<file path="src/rtl/mem_port_arbiter.sv">
// Purpose: arbitrates the fetch (I) and load/store (D) requesters onto the single memory port.
// Latency: grant one edge after a request is seen, done one edge after mem_ack; one IDLE cycle between transactions.
// Backpressure: requesters hold a level request until their done pulse; the memory stalls via mem_ack.
// Optional: ARB_TIMEOUT_EN adds an ack watchdog that ends a stalled transaction and sets sticky bus_err.
module mem_port_arbiter #(
    parameter int FAIR    = 1,
    parameter int TIMEOUT = 255
) (
    input  logic        ph1,
    input  logic        reset,
    input  logic        i_req,
    input  logic [31:0] i_adr,
    output logic [31:0] i_rdata,
    output logic        i_done,
    input  logic        d_req,
    input  logic        d_we,
    input  logic [31:0] d_adr,
    input  logic [31:0] d_wdata,
    input  logic [3:0]  d_byteen,
    output logic [31:0] d_rdata,
    output logic        d_done,
    output logic        mem_req,
    output logic        mem_we,
    output logic [31:0] mem_adr,
    output logic [31:0] mem_wdata,
    output logic [3:0]  mem_byteen,
    input  logic [31:0] mem_rdata,
    input  logic        mem_ack,
    output logic        bus_err
);

    typedef enum logic [1:0] {
        IDLE   = 2'd0,
        BUSY_I = 2'd1,
        BUSY_D = 2'd2
    } state_t;

    // last_grant encoding: 0 = I owned the port last, 1 = D did
    localparam logic GRANT_I = 1'b0;
    localparam logic GRANT_D = 1'b1;

    // The watchdog counter is 8 bits wide, so the limit must fit in it
    if (TIMEOUT < 1 || TIMEOUT > 255) begin : g_bad_timeout
        $error("mem_port_arbiter: TIMEOUT must be in 1..255");
    end

    state_t      state_q, state_d;
    logic        last_grant_q, last_grant_d;
    logic        mem_req_q, mem_req_d;
    logic        mem_we_q, mem_we_d;
    logic [31:0] mem_adr_q, mem_adr_d;
    logic [31:0] mem_wdata_q, mem_wdata_d;
    logic [3:0]  mem_byteen_q, mem_byteen_d;
    logic [31:0] i_rdata_q, i_rdata_d;
    logic [31:0] d_rdata_q, d_rdata_d;
    logic        i_done_q, i_done_d;
    logic        d_done_q, d_done_d;

    logic        i_pend, d_pend, pick_d;
    logic        fin, fin_upd;
    logic [31:0] fin_dat;

`ifdef ARB_TIMEOUT_EN
    localparam logic [7:0] TMO_LAST = 8'(TIMEOUT - 1);
    logic [7:0]  cnt_q, cnt_d;
    logic        bus_err_q, bus_err_d;
`endif

    // Mask a requester whose done is still visible, then pick the winner
    always_comb begin
        i_pend = i_req & ~i_done_q;
        d_pend = d_req & ~d_done_q;
        if (i_pend && d_pend) begin
            pick_d = !((FAIR != 0) && (last_grant_q == GRANT_D));
        end else begin
            pick_d = d_pend;
        end
    end

    // Next-state and registered-output computation
    always_comb begin
        state_d      = state_q;
        last_grant_d = last_grant_q;
        mem_req_d    = mem_req_q;
        mem_we_d     = mem_we_q;
        mem_adr_d    = mem_adr_q;
        mem_wdata_d  = mem_wdata_q;
        mem_byteen_d = mem_byteen_q;
        i_rdata_d    = i_rdata_q;
        d_rdata_d    = d_rdata_q;
        i_done_d     = 1'b0;
        d_done_d     = 1'b0;
        fin          = 1'b0;
        fin_upd      = 1'b0;
        fin_dat      = mem_rdata;
`ifdef ARB_TIMEOUT_EN
        cnt_d        = cnt_q;
        bus_err_d    = bus_err_q;
`endif
        unique case (state_q)
            IDLE: begin
                if (i_pend || d_pend) begin
                    mem_req_d = 1'b1;
`ifdef ARB_TIMEOUT_EN
                    cnt_d     = 8'd0;
`endif
                    if (pick_d) begin
                        mem_we_d     = d_we;
                        mem_adr_d    = d_adr;
                        mem_wdata_d  = d_wdata;
                        mem_byteen_d = d_we ? d_byteen : 4'hf;
                        last_grant_d = GRANT_D;
                        state_d      = BUSY_D;
                    end else begin
                        mem_we_d     = 1'b0;
                        mem_adr_d    = i_adr;
                        mem_wdata_d  = 32'h0;
                        mem_byteen_d = 4'hf;
                        last_grant_d = GRANT_I;
                        state_d      = BUSY_I;
                    end
                end
            end
            BUSY_I, BUSY_D: begin
                // Stores leave d_rdata untouched on a normal ack
                fin     = mem_ack;
                fin_upd = (state_q == BUSY_I) || !mem_we_q;
`ifdef ARB_TIMEOUT_EN
                if (!mem_ack) begin
                    if (cnt_q == TMO_LAST) begin
                        fin       = 1'b1;
                        fin_upd   = 1'b1;
                        fin_dat   = 32'hdeadbeef;
                        bus_err_d = 1'b1;
                    end else begin
                        cnt_d = cnt_q + 8'd1;
                    end
                end
`endif
                if (fin) begin
                    mem_req_d = 1'b0;
                    mem_we_d  = 1'b0;
                    state_d   = IDLE;
                    if (state_q == BUSY_I) begin
                        i_done_d = 1'b1;
                        if (fin_upd) i_rdata_d = fin_dat;
                    end else begin
                        d_done_d = 1'b1;
                        if (fin_upd) d_rdata_d = fin_dat;
                    end
                end
            end
            default: state_d = IDLE;
        endcase
    end

    // State and output registers with synchronous reset
    always_ff @(posedge ph1) begin
        if (reset) begin
            state_q      <= IDLE;
            last_grant_q <= GRANT_I;
            mem_req_q    <= 1'b0;
            mem_we_q     <= 1'b0;
            mem_adr_q    <= 32'h0;
            mem_wdata_q  <= 32'h0;
            mem_byteen_q <= 4'h0;
            i_rdata_q    <= 32'h0;
            d_rdata_q    <= 32'h0;
            i_done_q     <= 1'b0;
            d_done_q     <= 1'b0;
`ifdef ARB_TIMEOUT_EN
            cnt_q        <= 8'd0;
            bus_err_q    <= 1'b0;
`endif
        end else begin
            state_q      <= state_d;
            last_grant_q <= last_grant_d;
            mem_req_q    <= mem_req_d;
            mem_we_q     <= mem_we_d;
            mem_adr_q    <= mem_adr_d;
            mem_wdata_q  <= mem_wdata_d;
            mem_byteen_q <= mem_byteen_d;
            i_rdata_q    <= i_rdata_d;
            d_rdata_q    <= d_rdata_d;
            i_done_q     <= i_done_d;
            d_done_q     <= d_done_d;
`ifdef ARB_TIMEOUT_EN
            cnt_q        <= cnt_d;
            bus_err_q    <= bus_err_d;
`endif
        end
    end

    assign mem_req    = mem_req_q;
    assign mem_we     = mem_we_q;
    assign mem_adr    = mem_adr_q;
    assign mem_wdata  = mem_wdata_q;
    assign mem_byteen = mem_byteen_q;
    assign i_rdata    = i_rdata_q;
    assign d_rdata    = d_rdata_q;
    assign i_done     = i_done_q;
    assign d_done     = d_done_q;
`ifdef ARB_TIMEOUT_EN
    assign bus_err    = bus_err_q;
`else
    assign bus_err    = 1'b0;
`endif

endmodule
</file>
<file path="config.mk">
export PLATFORM = asap7
export DESIGN_NAME = mem_port_arbiter
export DESIGN_NICKNAME = d
export VERILOG_FILES = /design/src/rtl/mem_port_arbiter.sv
export SDC_FILE = /design/constraint.sdc
export NUM_CORES = 1
export LEC_CHECK = 0
export ABC_AREA = 1
export BUFFER_PORTS_ARGS = -buffer_cell BUFx2_ASAP7_75t_R
export CAP_MARGIN = 20
export CORE_AREA = 1 1 19.2 19.4
export CORNER = TC
export CTS_BUF_LIST = BUFx8_ASAP7_75t_R
export CTS_CLUSTER_DIAMETER = 25
export CTS_CLUSTER_SIZE = 8
export DETAILED_ROUTE_END_ITERATION = 10
export DIE_AREA = 0 0 20.2 20.4
export GPL_TIMING_DRIVEN = 0
export MAX_ROUTING_LAYER = M5
export PLACE_DENSITY = 0.58
export SLEW_MARGIN = 25
export SYNTH_ARGS = -nofsm -noshare
export SYNTH_HDL_FRONTEND = slang
export SYNTH_SLANG_ARGS = --single-unit
</file>
<file path="constraint.sdc">
# times in ps, capacitances in fF
create_clock -name ph1 -period 660 [get_ports ph1]
set_clock_uncertainty 5 [all_clocks]
set_input_delay 99 -clock ph1 [delete_from_list [all_inputs] [get_ports ph1]]
set_output_delay 99 -clock ph1 [all_outputs]
set_load 1 [all_outputs]
</file>
==> results_dict.tcl, run 1 <==
set metrics [dict create \
    grt_pass1_wl_um 3860 \
    postSynthAreaPerCell_sq_um 0.133 \
    r2r_cells 7 \
    die_area_sq_um 412 \
    cts_setup_buffers 0 \
    ys_seq_elements 139 \
    postPlaceCellArea_sq_um 125 \
    crit_start "i_done" \
    cap_violations 0 \
    layout_common_cells "BUFx2 (289), INVx1 (175), AOI21x1 (141)" \
    max_slew_margin_pct 75.3 \
    n_antenna_cell 0 \
    core_area_sq_um 328 \
    hold_violations 0 \
    crit_chain "INVx1, BUFx2" \
    postCtsHoldBufs 0 \
    hold-path-cell-count 3 \
    yosysSeqAreaShare_pct 40.0 \
    nets 1193 \
    cts_tree "built" \
    fmax_mhz 3780 \
    tightestPinTransition_ps 79.2 \
    irDropWorstVdd_mv 1.67 \
    routed-wl-m4_um 313 \
    wl_m2_um 1030 \
    num_io_pins 275 \
    cp.arrival_ps 161 \
    grt_pass1_vias 7092 \
    htreeDepth 4 \
    syn-cell-area_sq_um 101 \
    leakagePower_nw 110 \
    drc 0 \
    max_stage_delay_ps 61 \
    fillers 1716 \
    die_h_um 20.4 \
    drive_gt1_share_pct 35.4 \
    final_common_cell "BUFx2" \
    r2r_end "mem_wdata[10]" \
    cp.required_ps 556 \
    via_per_inst 6.00 \
    finalSetupTns_ps 0 \
    core.rowCount 67 \
    start_util_pct 30.9 \
    clk_latency_ps 63 \
    cts_max_path_buffers 2 \
    dr.pass1.iters 3 \
    outcome "finished, final reports clean" \
    wl_um 2560 \
    antenna_left 0 \
    routedWlPerCell_um 2.13 \
    place_ws_ps 372 \
    rsz0062_at_grt "false" \
    crit_buf_inv 2 \
    worst-setup-path-type "reg2out" \
    slew_viol_final 0 \
    cts_sinks 139 \
    gr-total-overflow 0 \
    hp-class "in2reg" \
    worst_slack_ps 395 \
    startpoint_type "flop" \
    root_buffer "BUFx8" \
    post_cts_resized 0 \
    cp-end-kind "primary output" \
    dp_hpwl_um 2030 \
    p_per_area_nw_per_um2 5170 \
    setup_violations 0 \
    min-delay-start "d_byteen[2]" \
    wl_m3_um 1070 \
    yosysWarnings 1 \
    synth_xor_area_share_pct 0.158 \
    r2r_slack_ps 424 \
    r2r_start "state_q[1]" \
    syn2layout_area_growth_pct 27.7 \
    place_congestion 0.593 \
    clkTransAtPathRegs_ps 18 \
    cp_max_fo 3 \
    final_area_sq_um 129 \
    io_buffers 272 \
    synthSimpleGateAreaFrac_pct 16.1 \
    vias 7214 \
    power_uw 670 \
    synth_compound_area_share_pct 29.8 \
    slowest_stage "DFFHQNx1" \
    yosys.area_share.adder_pct 0 \
    yosysUniqueCellTypes 24 \
    grt_max_degree 17 \
    min_to "mem_byteen[2]" \
    drtIter0Drc 88 \
    finalCriticalPeriod_ps 265 \
    synth_comb_area_leader "compound AO/OA/AOI/OAI gates" \
    syn_nets 902 \
    synth_cells 764 \
    cpLargestDelayFamily "flip-flops" \
    dieWidth_um 20.2 \
    timing.final.crit_share_pct 40.1 \
    track_usage_pct 9.90 \
    numCtsBuffers 17 \
]
## state kept, by name (all words and copies together), names as in the netlist
register	cells
mem_we	1
d_rdata	32
mem_req	1
mem_byteen	4
state_q	2
last_grant_q	1
i_done	1
d_done	1
mem_adr	32
mem_wdata	32
i_rdata	32
## how the worst max path moves through the flow
stage                       end  slack [ps]  cells past startpoint
floorplan           d_rdata[31]         415                      5
global placement    mem_adr[22]         373                      5
detailed placement  mem_adr[21]         372                      5
CTS                      i_done         391                      2
global route             i_done         384                      2
finish                   i_done         395                      2
## synth_stat cells
library cell  count  area, sq um
AND2x2            6        0.525
AND3x1            1       0.0875
AND3x4            1        0.204
AO21x1            1       0.0875
AOI211x1         31         5.42
AOI21x1         141         16.4
BUFx12f           6         1.57
BUFx2            17         1.24
BUFx3            13         1.14
BUFx4f           10         1.17
BUFx6f           10         1.46
DFFHQNx1        139         40.5
INVx1           171         7.48
INVx2             2        0.117
NAND2x1          70         6.12
NAND2x2           1        0.146
NAND3x1          33         5.29
NOR2x1           26         2.27
NOR2x2           10         1.46
OA21x2            1        0.102
OAI21x1          70         8.16
OR3x1             2        0.175
TIELOx1           1       0.0437
XOR2x2            1        0.160
## where the power goes
part           switching (mW)  internal, mW
Combinational           0.105        0.0715
Clock                  0.0934         0.111
Sequential            0.00628         0.282
## cell families (layout without fill, tap and decap cells)
kind of cell              Yosys count  in the layout
AOI/OAI and AO/OA                 244            244
buffers and inverters             229            533
other                               1              1
xor gates and xnor gates            1              1
DFF                               139            139
and+or+nand+nor                   150            150
## routing by layer
| layer | vias to the layer above | part of all wire [%] | track usage (%) |
|---|---|---|---|
| M5 | 0 | 5.7 | 2.95 |
| M3 | 420 | 42 | 13.6 |
| M6 | 0 | 0 | - |
| M7 | - | 0 | - |
| M1 | 2966 | - | - |
| M4 | 145 | 12 | 4.56 |
| M2 | 3683 | 40 | 16.5 |
## per-stage QoR
stage,hold slack (ps),instances,util (%)
after global routing,48.3,1202,39.4
after floorplan,59.3,764,-
final,52.4,1202,39.4
after CTS,49.6,1202,39.4
after global placement,61.4,1170,38.1
after detailed placement,62.1,1170,38.1
## worst reg2reg max path, delay by kind of cell (launching register included)
family	cells	stage delay, ps
AOI/OAI and AO/OA	2	23
DFF	1	77
buffers and inverters	3	73
and+or+nand+nor	2	43
## layout make-up
type                            instances  area (sq um)  share of cell area (%)
Multi-Input combinational cell        395          46.7                    36.0
Tap cell                              134          3.91                    3.02
Inverter                              173          7.60                    5.87
Clock inverter                         11         0.642                   0.495
Buffer                                 56          6.58                    5.08
Clock buffer                           21          3.67                    2.84
Sequential cell                       139          40.5                    31.3
Timing Repair Buffer                  272          19.8                    15.3
Tie cell                                1        0.0437                  0.0338
Power figures use the tool's default switching activity.
==> run 2, diff against run 1 <==
PLACE_DENSITY = 0.59   (was 0.58)
clock period = 230 ps   (was 660 ps; I/O delays follow)
==> run 2 against run 1 <==
Compared with the run above:
- final area rose by 10%
- count of clock-buffer cells in the layout did not move
- via count rose by 9.1%
- combinational power rose to 3.2 times the previous value
- core utilization rose by 3.9 points
- flip-flop and latch count did not move
- clock power rose to 3.0 times the previous value
- largest cell class unchanged
- die area did not move
- final cell count rose by 12%
- global-route usage rose by 0.53 points
- highest routed layer unchanged
==> results_dict.tcl, run 2 (synthesized netlist as in run 1, its figures left out) <==
set metrics [dict create \
    timing.final.crit_share_pct 97.3 \
    wl_um 2720 \
    core_area_sq_um 328 \
    routed-wl-m4_um 310 \
    nets 1341 \
    max_stage_delay_ps 77 \
    wl_m3_um 1160 \
    root_buffer "BUFx8" \
    setup_violations 0 \
    r2r_start "state_q[1]" \
    n_antenna_cell 0 \
    cts_max_path_buffers 2 \
    dp_cells 1170 \
    clkPwrFrac_pct 30.4 \
    start_util_pct 30.9 \
    gr-total-overflow 0 \
    clkTransAtPathRegs_ps 18 \
    numCtsBuffers 17 \
    drive_gt1_share_pct 43.7 \
    cp.required_ps 274 \
    layout_common_cells "BUFx2 (420), INVx1 (171), AOI21x1 (141)" \
    die_h_um 20.4 \
    slowest_stage "DFFHQNx2" \
    cp-end-kind "flop" \
    vias 7867 \
    endpoint "mem_adr[23]" \
    holdWs_ps 4.67 \
    rsz0062_at_grt "true" \
    m4_usage_pct 4.17 \
    crit_buf_inv 3 \
    r2r_slack_ps 6 \
    grt-busiest-layer "M2" \
    r2r_cells 7 \
    drc 0 \
    io_buffers 272 \
    dr.pass1.iters 3 \
    dieWidth_um 20.2 \
    wl_m2_um 1110 \
    grt_pass1_wl_um 4100 \
    final_area_sq_um 142 \
    dp_hpwl_um 2040 \
    cp.depth 7 \
    m3_usage_pct 14.5 \
    hp-class "in2reg" \
    htreeDepth 4 \
    crit_chain "NAND2x2, INVx1, OAI21x1, BUFx6f, BUFx6f, AOI21x1, AOI21x1" \
    intPower_mw 1.39 \
    worst-setup-path-type "reg2reg" \
    antenna_left 0 \
    power_frac_comb_pct 28.5 \
    power.switching_uw 624 \
    routedWlPerCell_um 2.01 \
    fmax_mhz 4470 \
    outcome "finished, final reports clean" \
    grt_max_degree 17 \
    tightestPinTransition_ps 75.2 \
    cts_sinks 139 \
    max_slew_margin_pct 76.5 \
    irDropWorstVdd_mv 4.53 \
    place_congestion 0.594 \
    cp_max_fo 10 \
    finalCriticalPeriod_ps 224 \
    startpoint_type "flop" \
    via_per_inst 5.83 \
    m2_usage_pct 18.1 \
    syn2layout_area_growth_pct 40.4 \
    die_area_sq_um 412 \
    num_io_pins 275 \
    final_core_util_pct 43.4 \
    core.rowCount 67 \
    r2r_end "mem_adr[23]" \
    postPlaceCellArea_sq_um 125 \
    final_common_cell "BUFx2" \
    hold_violations 0 \
    p_per_area_nw_per_um2 14100 \
    drtIter0Drc 78 \
    clk_latency_ps 64 \
    leakagePower_nw 126 \
    power_frac_seq_pct 41.1 \
    track_usage_pct 10.4 \
    cpLargestDelayFamily "flip-flops" \
    switching_share_pct 31.0 \
    cts_tree "built" \
    cp.arrival_ps 268 \
    final_cells 1350 \
    grt_pass1_vias 7799 \
    slew_viol_final 0 \
    crit_start "state_q[1]" \
    cap_violations 0 \
]
## run 2: worst register-to-register path: stages (launching register included)
cell,delay [ps]
DFFHQNx2,77
NAND2x2,20
INVx1,14
OAI21x1,10
BUFx6f,26
BUFx6f,27
AOI21x1,18
AOI21x1,14
## run 2: per-stage QoR
| stage | setup WS [ps] | setup TNS (ps) | power [mW] |
|---|---|---|---|
| 2_1_floorplan | 7.31 | 0 | 1.21 |
| 3_3_place_gp | -10.1 | -520 | 1.37 |
| 3_5_place_dp | -10.5 | -518 | 1.37 |
| 4_1_cts | 0.0637 | 0 | 2.01 |
| 5_1_grt | -3.24 | -55.3 | 2.08 |
| 6_report | 6.15 | 0 | 2.01 |
## run 2: routing by layer
layer / up-vias / part of all wire, %
M7: - / 0
M6: 0 / 0
M3: 455 / 43
M1: 3262 / -
M5: 0 / 5.0
M4: 136 / 11
M2: 4014 / 41
## run 2: what timing repair did
action	4_1_cts	5_1_grt
resized for setup	6	35
endpoints found under the setup margin	97	104
setup buffers	4	4
gates cloned	0	6
hold buffers	134	0
pin swaps	0	4
hold endpoints to repair	134	0
## run 2: worst min-delay path by stage
stage                     depth (start not counted)        start             to
final                                             4  d_byteen[1]  mem_byteen[1]
after global routing                              4    i_adr[20]    mem_adr[20]
after CTS                                         4    i_adr[29]    mem_adr[29]
after detailed placement                          3     i_adr[1]     mem_adr[1]
after global placement                            3  d_byteen[0]  mem_byteen[0]
after floorplan                                   1      mem_ack         d_done
## run 2: power by group through the flow
stage	registers [mW]	logic, mW	clock network [mW]
after floorplan	0.850	0.360	0
after global placement	0.851	0.515	0
after detailed placement	0.851	0.516	0
after CTS	0.827	0.563	0.623
after global routing	0.827	0.607	0.648
final	0.826	0.573	0.612
## run 2: cell type report
cell class	instances	area (sq um)
flip-flops and latches	139	40.5
inverters	173	7.60
clock buffers	21	3.67
clock inverters	11	0.816
tie cells	1	0.0437
plain buffers	56	7.79
repair buffers	420	31.3
fillers	1683	186
multi-input cells	395	46.7
well taps	134	3.91
